**src/rtl/cam_rx_page_mgr.sv**
```systemverilog
// cam_rx_page_mgr
//    Page-buffer controller between the camera byte stream and the rx RAM
//    read by the CSR block. Frames are cut into pages of pkt_size+1 bytes in
//    a ring of PAGE_NUM = 1<<PAGE_W pages held in an external 1R1W RAM.
//    Committed pages are handed to the CSR reader in order and freed on
//    rx_ram_rd_done. When the ring is full the frame is dropped and one
//    rx_ram_lost pulse is raised.
//
//    Optional feature macro: CAM_RX_FRAME_SEQ_EN -- 6-bit frame sequence
//    number stored in flags[5:0] of every page of a frame (0 when undefined).
//
// Ports
//    clk, reset_n                 clock, async active-low reset
//    pkt_size                     page size - 1, sampled when a page opens
//    wr_valid/data/sof/eof        camera byte stream, no backpressure
//    ram_wr_en/addr/data          RAM write port, addr = {page, byte index}
//    ram_rd_addr, ram_rd_data     RAM read port, addr = {rd_ptr, rx_ram_rd_addr}
//    rx_ram_rd_addr               CSR byte index within the head page
//    rx_ram_rd_done               free the head page
//    rx_clean_all                 flush the ring and drop any partial frame
//    rx_ram_rd_byte               read data to the CSR block
//    rx_ram_rd_flags              {last idx, sof, eof, seq} of head page
//    rx_ram_lost                  one pulse per dropped frame
//    rx_pending                   at least one committed page
//
// state  | meaning
// W_IDLE | between frames, waiting for sof
// W_FILL | page open, writing bytes at idx
// W_DROP | discarding the rest of a frame

module cam_rx_page_mgr #(
   parameter int PAGE_W = 2
) (
   input  logic                clk,
   input  logic                reset_n,
   input  logic [7:0]          pkt_size,
   input  logic                wr_valid,
   input  logic [7:0]          wr_data,
   input  logic                wr_sof,
   input  logic                wr_eof,
   output logic                ram_wr_en,
   output logic [PAGE_W+7:0]   ram_wr_addr,
   output logic [7:0]          ram_wr_data,
   output logic [PAGE_W+7:0]   ram_rd_addr,
   input  logic [7:0]          ram_rd_data,
   input  logic [7:0]          rx_ram_rd_addr,
   input  logic                rx_ram_rd_done,
   input  logic                rx_clean_all,
   output logic [7:0]          rx_ram_rd_byte,
   output logic [15:0]         rx_ram_rd_flags,
   output logic                rx_ram_lost,
   output logic                rx_pending
);

   localparam int PAGE_NUM = 1 << PAGE_W;
   localparam int CNT_W    = PAGE_W + 1;
   localparam int SUM_W    = PAGE_W + 2;

   typedef enum logic [1:0] {W_IDLE, W_FILL, W_DROP} w_state_t;

   w_state_t            state, state_n;
   logic [PAGE_W-1:0]   wr_ptr, rd_ptr, wr_pg;
   logic [CNT_W-1:0]    count;
   logic [7:0]          idx, idx_n, size_q, wr_idx;
   logic                page_sof;
   logic [15:0]         flags_q [PAGE_NUM];
   logic                lost_q, lost_n;
   logic                rd_ok, commit_a, commit_b, start_req, start_ok;
   logic                need_next, next_open, wr_en_c;
   logic [15:0]         flags_a, flags_b;
   logic [SUM_W-1:0]    cnt_rd;
   logic [5:0]          seq_now, seq_cur;

`ifdef CAM_RX_FRAME_SEQ_EN
   logic [5:0] seq_cnt, fseq_q;

   always_ff @(posedge clk or negedge reset_n) begin
      if (!reset_n) begin
         seq_cnt <= '0;
         fseq_q  <= '0;
      end else if (start_ok && !rx_clean_all) begin
         fseq_q  <= seq_cnt;
         seq_cnt <= seq_cnt + 6'd1;
      end
   end

   assign seq_now = seq_cnt;
   assign seq_cur = fseq_q;
`else
   assign seq_now = '0;
   assign seq_cur = '0;
`endif

   assign rd_ok  = rx_ram_rd_done && (count != '0);
   // A page freed in this clock is already available to the writer.
   assign cnt_rd = SUM_W'(count) - SUM_W'(rd_ok);

   // commit_a closes the page at wr_ptr; commit_b closes a page opened in
   // this same clock (single-byte page), which sits at wr_ptr + commit_a.
   always_comb begin
      state_n   = state;
      idx_n     = idx;
      commit_a  = 1'b0;
      commit_b  = 1'b0;
      flags_a   = '0;
      flags_b   = '0;
      wr_en_c   = 1'b0;
      wr_pg     = wr_ptr;
      wr_idx    = idx;
      start_req = 1'b0;
      start_ok  = 1'b0;
      need_next = 1'b0;
      next_open = 1'b0;
      lost_n    = 1'b0;
      if (wr_valid) begin
         unique case (state)
            W_IDLE: start_req = wr_sof;
            W_FILL: begin
               if (wr_sof) begin
                  // An empty continuation page is simply reused.
                  if (idx != 8'd0) begin
                     commit_a = 1'b1;
                     flags_a  = {idx - 8'd1, page_sof, 1'b0, seq_cur};
                  end
                  start_req = 1'b1;
               end else begin
                  wr_en_c = 1'b1;
                  if (wr_eof || idx == size_q) begin
                     commit_a = 1'b1;
                     flags_a  = {idx, page_sof, wr_eof, seq_cur};
                     if (wr_eof) state_n = W_IDLE;
                     else        need_next = 1'b1;
                  end else begin
                     idx_n = idx + 8'd1;
                  end
               end
            end
            W_DROP: begin
               if (wr_sof)      start_req = 1'b1;
               else if (wr_eof) state_n = W_IDLE;
            end
            default: state_n = W_IDLE;
         endcase

         if (start_req) begin
            if (cnt_rd + SUM_W'(commit_a) < SUM_W'(PAGE_NUM)) begin
               start_ok = 1'b1;
               wr_en_c  = 1'b1;
               wr_pg    = wr_ptr + PAGE_W'(commit_a);
               wr_idx   = 8'd0;
               state_n  = W_FILL;
               idx_n    = 8'd1;
               if (wr_eof || pkt_size == 8'd0) begin
                  commit_b = 1'b1;
                  flags_b  = {8'd0, 1'b1, wr_eof, seq_now};
                  if (wr_eof) state_n = W_IDLE;
                  else        need_next = 1'b1;
               end
            end else begin
               lost_n  = 1'b1;
               state_n = wr_eof ? W_IDLE : W_DROP;
            end
         end

         // Frame continues past a full page: open the next page or drop.
         if (need_next) begin
            if (cnt_rd + SUM_W'(commit_a) + SUM_W'(commit_b) < SUM_W'(PAGE_NUM)) begin
               next_open = 1'b1;
               state_n   = W_FILL;
               idx_n     = 8'd0;
            end else begin
               lost_n  = 1'b1;
               state_n = W_DROP;
            end
         end
      end
   end

   always_ff @(posedge clk or negedge reset_n) begin
      if (!reset_n) begin
         state    <= W_IDLE;
         wr_ptr   <= '0;
         rd_ptr   <= '0;
         count    <= '0;
         idx      <= '0;
         size_q   <= '0;
         page_sof <= 1'b0;
         lost_q   <= 1'b0;
         for (int i = 0; i < PAGE_NUM; i++) flags_q[i] <= '0;
      end else if (rx_clean_all) begin
         state    <= W_DROP;
         wr_ptr   <= '0;
         rd_ptr   <= '0;
         count    <= '0;
         idx      <= '0;
         lost_q   <= 1'b0;
         for (int i = 0; i < PAGE_NUM; i++) flags_q[i] <= '0;
      end else begin
         state  <= state_n;
         idx    <= idx_n;
         lost_q <= lost_n;
         if (start_ok || next_open) size_q <= pkt_size;
         page_sof <= next_open ? 1'b0 : (start_ok ? 1'b1 : page_sof);
         if (commit_a) flags_q[wr_ptr] <= flags_a;
         if (commit_b) flags_q[wr_ptr + PAGE_W'(commit_a)] <= flags_b;
         wr_ptr <= wr_ptr + PAGE_W'(commit_a) + PAGE_W'(commit_b);
         rd_ptr <= rd_ptr + PAGE_W'(rd_ok);
         count  <= count + CNT_W'(commit_a) + CNT_W'(commit_b) - CNT_W'(rd_ok);
      end
   end

   assign ram_wr_en       = wr_en_c && !rx_clean_all;
   assign ram_wr_addr     = {wr_pg, wr_idx};
   assign ram_wr_data     = wr_data;
   assign ram_rd_addr     = {rd_ptr, rx_ram_rd_addr};
   assign rx_ram_rd_byte  = ram_rd_data;
   assign rx_ram_rd_flags = (count != '0) ? flags_q[rd_ptr] : 16'h0000;
   assign rx_ram_lost     = lost_q;
   assign rx_pending      = (count != '0);

endmodule

```
**config.mk**
```make
export PLATFORM = asap7
export DESIGN_NAME = cam_rx_page_mgr
export DESIGN_NICKNAME = d
export VERILOG_FILES = /design/src/rtl/cam_rx_page_mgr.sv
export SDC_FILE = /design/constraint.sdc
export NUM_CORES = 1
export LEC_CHECK = 0
export BUFFER_PORTS_ARGS = -buffer_cell BUFx2_ASAP7_75t_R
export CORE_MARGIN = 2
export CORE_UTILIZATION = 63
export CORNER = TC
export DETAILED_ROUTE_END_ITERATION = 6
export GPL_ROUTABILITY_DRIVEN = 0
export PLACE_DENSITY = 0.88
export SKIP_CTS_REPAIR_TIMING = 1
export SLEW_MARGIN = 30
export SYNTH_ARGS = -nofsm -noshare
export SYNTH_HDL_FRONTEND = slang
export SYNTH_SLANG_ARGS = --single-unit
```
**constraint.sdc**
```tcl
# times in ps, capacitances in fF
create_clock -name clk -period 1000 [get_ports clk]
set_input_delay 200 -clock clk [delete_from_list [all_inputs] [get_ports clk]]
set_output_delay 200 -clock clk [all_outputs]
set_load 5 [all_outputs]
```
---- Word-level counts from Yosys, hierarchy flattened ----
Index checks and enable logic that the tools add are counted.
word-level totals
  register bits ........................... 91
  input bits .............................. 39
  word-level logic and storage cells ...... 157
cells by class
  add/sub/neg operators ................... 12
  order comparisons ....................... 7
  eq/ne operators ......................... 7
  multiplexer cells ....................... 97
  bitwise operators ....................... 4
  reduce and logical (&&, ||, !) cells .... 18
operator list
  cell                 count
  $mux 64              4
  $mux 16              10
  $bwmux 64            2
  $mux 8               16
  $demux 16 s2         2
  $mux 1               43
  $bmux 16 s2          1
  $mux 2               16
  $ne 5x5->1 const B   3
  $ge 3x3->1 const B   3
  $not 2->3            3
  $add 2x1->2          4
  $add 4x1->4          2
  $add 8x1->8 const B  1
  $eq 8x8->1           1
  $logic_not 8->1      1
  $lt 4x3->1 const B   2
  $reduce_bool 8->1    1
  $sub 8x1->8 const B  1
  $add 3x1->3          2
  $lt 3x1->1 const B   2
  $pmux 2 s3           1
  $reduce_and 5->1     1
  $logic_and 1x1->1    4
  15 further kinds     19

---- Depth between registers and ports, before layout ----
Gate-level depths: netlist of the first run.
  depth after elaboration ................. 18
  depth in mapped cells ................... 12
  gate-level depth less buffers ........... 11

---- Least setup slack after synthesis of the first run ----
Ideal clock, no wire load.
  kind .................................... input -> output
  start point ............................. in wr_sof
  end point ............................... out ram_wr_addr[0]
  data arrival time ....................... 429.4 ps
  required time ........................... 800.0 ps
  slack ................................... 370.6 ps
  stages .................................. 7
  cells stage by stage .................... INVx1 AOI21x1 AO211x2 AO22x1 AOI21x1 AND2x2 NOR2x1
between the ends
  longest elaborated chain between the ends .. 8
ends and longest elaborated chain
  item                line  text
  start: declaration  39    input logic wr_sof,
  $mux 1              119   if (wr_sof) begin
  $mux 1              116   unique case (state)
  $mux 1              115   if (wr_valid) begin
  $add 4x1->4         146   if (cnt_rd + SUM_W'(commit_a) < SUM_W'(PAGE_NUM)) begin
  $lt 4x3->1          146
  $mux 8              146
  $mux 8 *            145   if (start_req) begin
  $mux 8 *            115
  end: declaration    42    output logic [PAGE_W+7:0] ram_wr_addr,
Mark *: on every way between the ends. The rest lies on a longest branch, timed or not. The select of a mux whose other input is x is not followed.

---- Final worst setup path of the first run ----
  start point ............................. in wr_sof
  end point ............................... out ram_wr_addr[4]
The elaborated chain is that of the path after synthesis.

==> flow_metrics.py, run 1 <==
metrics = {
    "placement": {
        "hpwlAfterDp_um": 1270,
        "port_buffers": 45,
    },
    "yosys": {
        "synth_area_leaders": "DFFASRHQNx1, OA211x2, NAND2x1",
        "yosys.area.top_type_share_pct": 39.7,
        "synthTopCellsByCount": "DFFASRHQNx1, NAND2x1, OA211x2",
        "yosysWarningCount": 1,
        "synthDistinctLibCells": 44,
        "yosysTopAreaCell": "DFFASRHQNx1",
        "synth_seq_cells": 91,
        "avgSynthCellArea_um2": 0.138,
        "synth_top_flop_cell": "DFFASRHQNx1",
        "synth.most_common_cell": "DFFASRHQNx1",
        "ys_seq_area_share_pct": 39.7,
        "async_flop_share_pct": 100,
        "synth_cells": 631,
        "syn_area_um2": 86.9,
    },
    "routing": {
        "routedWlPerCell_um": 2.20,
        "vias": 6138,
        "drt_pass1_iterations": 4,
        "ant_nets": 0,
        "drc": 0,
        "via_per_inst": 7.65,
        "drtIter0Drc": 275,
        "wl_um": 1770,
    },
    "cts": {
        "path_clk_slew_ps": 28,
        "cts_max_path_buffers": 2,
        "clock_sinks": 91,
        "cts_buffers": 9,
        "htreeDepth": 3,
        "cts_tree": "built",
        "clock-root-buffer": "BUFx4",
        "clk_latency_ps": 67,
    },
    "power_and_ir_drop": {
        "ir_worst_vdd_mv": 1.27,
        "leakage_nw": 70.8,
        "p_per_area_mw_per_mm2": 2740,
    },
    "sta": {
        "maxSlewViolCount": 0,
        "setup_viol": 0,
        "min_period_ps": 761,
        "holdWs_ps": 59.8,
        "finalSetupTns_ps": 0,
        "hold_viol": 0,
        "rsz0062_at_grt": "false",
        "fin_skew_ps": 4.92,
        "finalCritPeriodShare_pct": 76.1,
        "relSlewSlack_pct": 35.3,
        "fmax_mhz": 1310,
        "tightest_slew_ps": 207,
    },
    "global_route": {
        "grt-busiest-layer": "M2",
        "grt.m3_usage_pct": 17.7,
        "grt-ovfl-total": 0,
        "grt_pass1_vias": 5533,
        "m4_usage_pct": 2.72,
        "gr-usage-all-layers_pct": 8.80,
        "grt_max_degree": 62,
        "grt_use_m2_pct": 19.7,
        "grt_pass1_wl_um": 2840,
    },
    "floorplan": {
        "dieWidth_um": 15.7,
        "ios": 94,
        "fp.coreArea_um2": 132,
        "initial_core_util_pct": 65.7,
        "die-area_um2": 248,
        "rows": 42,
        "die_y_um": 15.7,
    },
    "critical_path": {
        "worstPathMaxFanout": 12,
        "r2r_slack_ps": 507,
        "crit_chain": "BUFx2 -> INVx1 -> AOI21x1 -> AO211x2 -> AO22x1 -> AOI21x1 -> AND2x2 -> NOR2x1 -> BUFx2",
        "slowest_stage": "AND2x2",
        "crit_path_start_kind": "primary input",
        "end_kind": "output pin",
        "cp_slowest_stage_delay_ps": 53,
        "cp.required_ps": 800,
        "critPathArrivalTime_ps": 561,
        "crit_type": "primary input to output pin",
    },
    "final_layout": {
        "area_growth_syn_to_layout_pct": 6.93,
        "antenna-diode-count": 0,
        "nets": 755,
        "drive_gt1_share_pct": 34.3,
    },
    "status": {
        "status": "complete, no violations",
    },
    "job": {
        "maxCapViolCount": 0,
    },
    "hold_path": {
        "hold_path_class": "register to register",
    },
}
[cell families (layout without fill, tap and decap cells)]
| family | Yosys count | count (layout) | share of synthesized area [%] |
|---|---|---|---|
| AOI/OAI and AO/OA | 178 | 178 | 23.4 |
| xor gates and xnor gates | 30 | 30 | 5.62 |
| adders and majority gates | 3 | 3 | 0.620 |
| buffers and inverters | 128 | 125 | 9.51 |
| DFF | 91 | 91 | 39.7 |
| other | 1 | 91 | 0.0503 |
| and+or+nand+nor | 200 | 200 | 21.1 |
[cells in the final DEF (no fill, tap or decap), types with 11 or more instances in the layout]
cell / count
AND2x2: 18
DFFASRHQNx1: 91
OA211x2: 66
XNOR2x2: 14
OA21x2: 46
TIEHIx1: 91
INVx1: 60
AND3x1: 37
AO21x1: 26
BUFx2: 44
NOR2x1: 21
AOI21x1: 12
NAND2x1: 85
XOR2x2: 11
[layout make-up]
class | instances | area [um^2]
tap | 84 | 2.45
sequential | 91 | 34.5
clock buffer | 9 | 0.919
multi-input combinational | 411 | 44.1
timing repair buffer | 49 | 3.76
clock inverter | 6 | 0.510
inverter | 61 | 2.71
tie | 91 | 3.98
fill | 675 | 39.3
[critical path, delay by kind of cell]
family / cells / cell delay [ps]
AO/OA/AOI/OAI: 4 / 173
buffers and inverters: 3 / 111
AND/OR/NAND/NOR: 2 / 69
[through the flow]
step                instance area (um^2)  total power, mW  setup slack, ps  util [%]  instances
floorplan                           90.9            0.187              371         -        721
global placement                    91.2            0.197              254      69.0        785
detailed placement                  91.2            0.198              245      69.0        785
CTS                                 92.7            0.254              245      70.1        800
global route                        93.0            0.264              229      70.3        802
finish                              93.0            0.255              239      70.3        802
[sequential cells by signal, indices dropped and copies added (netlist names)]
name / cells
flags_q: 64
idx: 8
size_q: 8
count: 3
rd_ptr: 2
state: 2
wr_ptr: 2
page_sof: 1
rx_ram_lost: 1
[metal layers]
| layer | routed length, um | share of wire [%] |
|---|---|---|
| M2 | 574 | 32 |
| M3 | 885 | 50 |
| M4 | 238 | 13 |
| M5 | 69 | 3.9 |
| M6 | 0 | 0 |
| M7 | 0 | 0 |
[report_power, final]
group          internal [mW]  switching, mW
Sequential            0.0737         0.0121
Combinational         0.0488         0.0626
Clock                 0.0192         0.0382
Total                  0.142          0.113
[worst paths after layout]
| check | start | endpoint | cells past startpoint |
|---|---|---|---|
| max in group asynchronous | reset_n | flags_q[25] | 2 |
| max reg2reg | idx[0] | flags_q[38] | 7 |
| min in group asynchronous | reset_n | flags_q[52] | 1 |
| min | flags_q[51] | flags_q[51] | 1 |
| max | wr_sof | ram_wr_addr[4] | 9 |
| min reg2reg | flags_q[51] | flags_q[51] | 1 |
Note: power is estimated with default switching activity, not from simulation.
==> inputs of run 2 (changes only) <==
CORE_UTILIZATION = 53   (was 63)
PLACE_DENSITY = 0.79   (was 0.88)
clock period = 670 ps   (was 1000 ps; I/O delays follow)
==> flow_metrics.py, run 2 (synthesized netlist as in run 1, its figures left out) <==
metrics = {
    "power_and_ir_drop": {
        "p_per_area_mw_per_mm2": 4170,
        "leakage_nw": 72.3,
        "ir_worst_vdd_mv": 1.30,
    },
    "final_layout": {
        "largestRegisters": "flags_q (64), idx (8), size_q (8)",
        "layout_common_cells": "DFFASRHQNx1, TIEHIx1, NAND2x1",
        "nets": 758,
        "multi_input_area_um2": 44.1,
        "fin_util_pct": 59.3,
        "regArea_um2": 34.5,
        "antenna-diode-count": 0,
        "largest_reg_flops": 64,
        "nFillCells": 824,
        "regMostFlops": "flags_q",
        "area_growth_syn_to_layout_pct": 8.03,
        "drive_gt1_share_pct": 34.6,
    },
    "floorplan": {
        "initial_core_util_pct": 54.9,
        "die-area_um2": 282,
        "rows": 46,
        "dieWidth_um": 16.8,
        "ios": 94,
        "die_y_um": 16.8,
        "fp.coreArea_um2": 158,
    },
    "cts": {
        "path_clk_slew_ps": 29,
        "clk_latency_ps": 67,
        "cts_max_path_buffers": 2,
        "cts_tree": "built",
        "clock_sinks": 91,
        "clock-root-buffer": "BUFx4",
        "cts_buffers": 9,
        "htreeDepth": 3,
    },
    "critical_path": {
        "critPathArrivalTime_ps": 509,
        "cp_num_buf_inv": 1,
        "worstPathMaxFanout": 13,
        "timing.critical_path.from": "idx[0]",
        "cp_slowest_stage_delay_ps": 109,
        "reg2reg_from": "idx[0]",
        "cp.required_ps": 536,
        "crit_type": "register to output pin",
        "end_kind": "output pin",
        "crit_path_start_kind": "register",
        "crit_family": "compound AO/OA/AOI/OAI gates",
        "crit_chain": "AND4x2 -> AOI21x1 -> AO211x2 -> AO22x1 -> AOI21x1 -> AND2x2 -> NOR2x1 -> BUFx2",
        "slowest_stage": "DFFASRHQNx1",
        "critical_path.most_common_cell": "AOI21x1",
    },
    "routing": {
        "drtIter0Drc": 268,
        "vias": 6123,
        "drc": 0,
        "wl_um": 1770,
        "drt_pass1_iterations": 4,
        "ant_nets": 0,
        "routedWlPerCell_um": 2.17,
        "via_per_inst": 7.52,
    },
    "sta": {
        "min_period_ps": 643,
        "hold_viol": 0,
        "rsz0062_at_grt": "false",
        "fmax_mhz": 1550,
        "maxSlewViolCount": 0,
        "finalSetupTns_ps": 0,
        "setup_viol": 0,
        "tightest_slew_ps": 199,
        "holdWs_ps": 59.8,
        "relSlewSlack_pct": 37.8,
        "finalCritPeriodShare_pct": 96.0,
        "fin_skew_ps": 4.91,
    },
    "job": {
        "maxCapViolCount": 0,
    },
    "placement": {
        "hpwlAfterDp_um": 1250,
        "port_buffers": 45,
    },
    "hold_path": {
        "hold_path_class": "register to register",
        "worstHoldStart": "flags_q[53]",
    },
    "global_route": {
        "grt_pass1_wl_um": 2800,
        "gr-usage-all-layers_pct": 7.55,
        "grt_max_degree": 58,
        "grt_pass1_vias": 5482,
        "grt-ovfl-total": 0,
    },
    "status": {
        "status": "complete, no violations",
    },
}
## run 2: cell count changes in the layout (fill, tap and decap cells not counted)
cell,change
BUFx10,+1
BUFx6f,+3
BUFx8,+1
INVx4,-1
## run 2: worst paths after layout
kind | to | slack [ps] | cells after the start
max | ram_wr_addr[4] | 27 | 8
min | flags_q[53] | 60 | 1
max reg2reg | flags_q[48] | 177 | 7
min reg2reg | flags_q[53] | 60 | 1
max in group asynchronous | flags_q[34] | 461 | 2
min in group asynchronous | flags_q[49] | 86 | 1
## run 2: cell type report
class	count	share of cell area, %
sequential	91	36.7
clock buffer	11	1.38
tie	91	4.24
tap	92	2.86
inverter	61	2.89
multi-input combinational	411	47.0
timing repair buffer	52	4.47
clock inverter	5	0.450
## run 2: per-stage QoR
step                      power [mW]  worst slack, ps  cells  cell area, um^2
after floorplan                0.279              173    721             90.9
after global placement         0.295             81.1    794             91.6
after detailed placement       0.297             74.0    794             91.6
after CTS                      0.392             29.6    810             93.3
after global routing           0.406             12.4    814             93.9
final                          0.392             26.8    814             93.9
## run 2: power breakdown
group	switching (mW)	internal, mW
combinational	0.0915	0.0729
sequential	0.0199	0.110
clock	0.0584	0.0391
total	0.170	0.222
## run 2: per-layer routing
layer / part of all wire (%) / global-route usage (%) / vias up / wire (um)
M6: 0.056 / 0.109 / 0 / 1
M1: - / - / 2195 / -
M4: 12 / 1.72 / 78 / 207
M2: 35 / 17.5 / 3373 / 616
M3: 50 / 15.0 / 467 / 883
M5: 3.4 / 2.43 / 10 / 61
M7: 0 / 0 / - / 0
==> inputs of run 3 (changes only) <==
CELL_PAD_IN_SITES_DETAIL_PLACEMENT = 0   (was not set)
CELL_PAD_IN_SITES_GLOBAL_PLACEMENT = 2   (was not set)
CORE_UTILIZATION = 35   (was 53)
PLACE_DENSITY = not set   (was 0.79)
PLACE_DENSITY_LB_ADDON = 0.1   (was not set)
==> flow_metrics.py, run 3 (synthesized netlist as in run 1, its figures left out) <==
metrics = {
    "floorplan": {
        "dieWidth_um": 19.8,
        "die-area_um2": 390,
        "ios": 94,
        "fp.coreArea_um2": 241,
        "die_y_um": 19.8,
        "initial_core_util_pct": 36.1,
        "rows": 57,
    },
    "global_route": {
        "grt_pass1_wl_um": 3130,
        "grt_pass1_vias": 5508,
        "grt_max_degree": 64,
        "grt-ovfl-total": 0,
        "gr-usage-all-layers_pct": 6.31,
    },
    "power_and_ir_drop": {
        "leakage_nw": 72.8,
        "ir_worst_vdd_mv": 1.26,
        "p_per_area_mw_per_mm2": 4110,
    },
    "hold_path": {
        "hold_path_class": "register to register",
    },
    "sta": {
        "finalSetupTns_ps": 0,
        "min_period_ps": 632,
        "layout_setup_ws_ps": 38.4,
        "fin_skew_ps": 5.82,
        "finalCritPeriodShare_pct": 94.3,
        "setup_viol": 0,
        "fmax_mhz": 1580,
        "rsz0062_at_grt": "false",
        "relSlewSlack_pct": 36.1,
        "hold_viol": 0,
        "maxSlewViolCount": 0,
        "tightest_slew_ps": 204,
    },
    "cts": {
        "htreeDepth": 3,
        "path_clk_slew_ps": 35,
        "cts_max_path_buffers": 2,
        "cts_tree": "built",
        "clk_latency_ps": 68,
        "clock_sinks": 91,
        "clock-root-buffer": "BUFx4",
        "cts_buffers": 9,
    },
    "routing": {
        "ant_nets": 0,
        "routedWlPerCell_um": 2.44,
        "drt_pass1_iterations": 4,
        "drtIter0Drc": 145,
        "via_per_inst": 7.25,
        "vias": 6093,
        "wl_um": 2050,
        "drc": 0,
    },
    "placement": {
        "post-place-ws_ps": 70.3,
        "port_buffers": 45,
        "hpwlAfterDp_um": 1450,
        "place_inst": 822,
    },
    "critical_path": {
        "crit_chain": "AND4x2 -> AOI21x1 -> AO211x2 -> AO22x1 -> AOI21x1 -> AND2x2 -> NOR2x1 -> BUFx2",
        "r2r_end": "count[2]",
        "cp.required_ps": 536,
        "worstPathMaxFanout": 10,
        "end_kind": "output pin",
        "cp-endpoint": "ram_wr_addr[6]",
        "slowest_stage": "DFFASRHQNx1",
        "reg2reg_from": "idx[5]",
        "crit_path_start_kind": "register",
        "timing.critical_path.from": "idx[1]",
        "r2r_slack_ps": 193,
        "crit_type": "register to output pin",
        "cp_slowest_stage_delay_ps": 102,
        "critical_path.most_common_cell": "AOI21x1",
        "critPathArrivalTime_ps": 498,
        "reg2reg_depth": 11,
    },
    "final_layout": {
        "nFillCells": 1223,
        "largest_reg_flops": 64,
        "area_growth_syn_to_layout_pct": 9.26,
        "layout_common_cells": "DFFASRHQNx1, TIEHIx1, NAND2x1",
        "layoutNonFillerInstCount": 840,
        "drive_gt1_share_pct": 35.0,
        "nets": 762,
        "regMostFlops": "flags_q",
        "antenna-diode-count": 0,
        "fin_util_pct": 39.4,
        "largestRegisters": "flags_q (64), idx (8), size_q (8)",
    },
    "status": {
        "status": "complete, no violations",
    },
    "job": {
        "maxCapViolCount": 0,
    },
}
==> run 3: cell count changes in the layout (fill, tap and decap cells not counted), sizes merged <==
| cell | previous run | this run |
|---|---|---|
| BUF | 63 | 66 |
| CKINVDC | 0 | 1 |
==> run 3: worst min-delay path by stage <==
stage	from	end	slack (ps)	cells after the start
detailed placement	flags_q[48]	flags_q[48]	61	1
CTS	flags_q[48]	flags_q[48]	60	1
finish	flags_q[48]	flags_q[48]	60	1
global placement	flags_q[48]	flags_q[48]	61	1
global route	flags_q[53]	flags_q[53]	62	1
floorplan	page_sof	page_sof	58	1
==> run 3: metrics by stage <==
step	cell area [um^2]	hold slack (ps)	total power [mW]
after CTS	94.7	60.3	0.395
after detailed placement	92.9	61.3	0.301
after global routing	95.0	62.4	0.408
final	95.0	59.7	0.391
after global placement	92.5	61.0	0.301
after floorplan	90.9	57.6	0.279
==> run 3: report_power, final <==
| group | switching [mW] | total (mW) | internal (mW) |
|---|---|---|---|
| Sequential | 0.0175 | 0.127 | 0.110 |
| Clock | 0.0629 | 0.0941 | 0.0313 |
| Combinational | 0.0957 | 0.169 | 0.0733 |
==> run 3: cell type report <==
class	instances	area, um^2	share of cell area, %
inverter	61	2.71	2.85
tie	91	3.98	4.19
timing repair buffer	56	4.55	4.79
sequential	91	34.5	36.3
clock buffer	10	0.991	1.04
tap	114	3.32	3.50
clock inverter	6	0.802	0.844
multi-input combinational	411	44.1	46.5
==> run 3: routing by layer <==
layer	routed length (um)	track usage (%)
M7	0	0
M6	4	0.171
M5	44	1.24
M4	139	1.64
M3	1040	13.3
M2	817	14.2
==> run 3: worst max-delay path, delay by kind of cell, from the launching register on <==
family	cells	cell delay, ps
compound gates	4	159
simple gates	3	130
buf+inv	1	33
flops	1	102
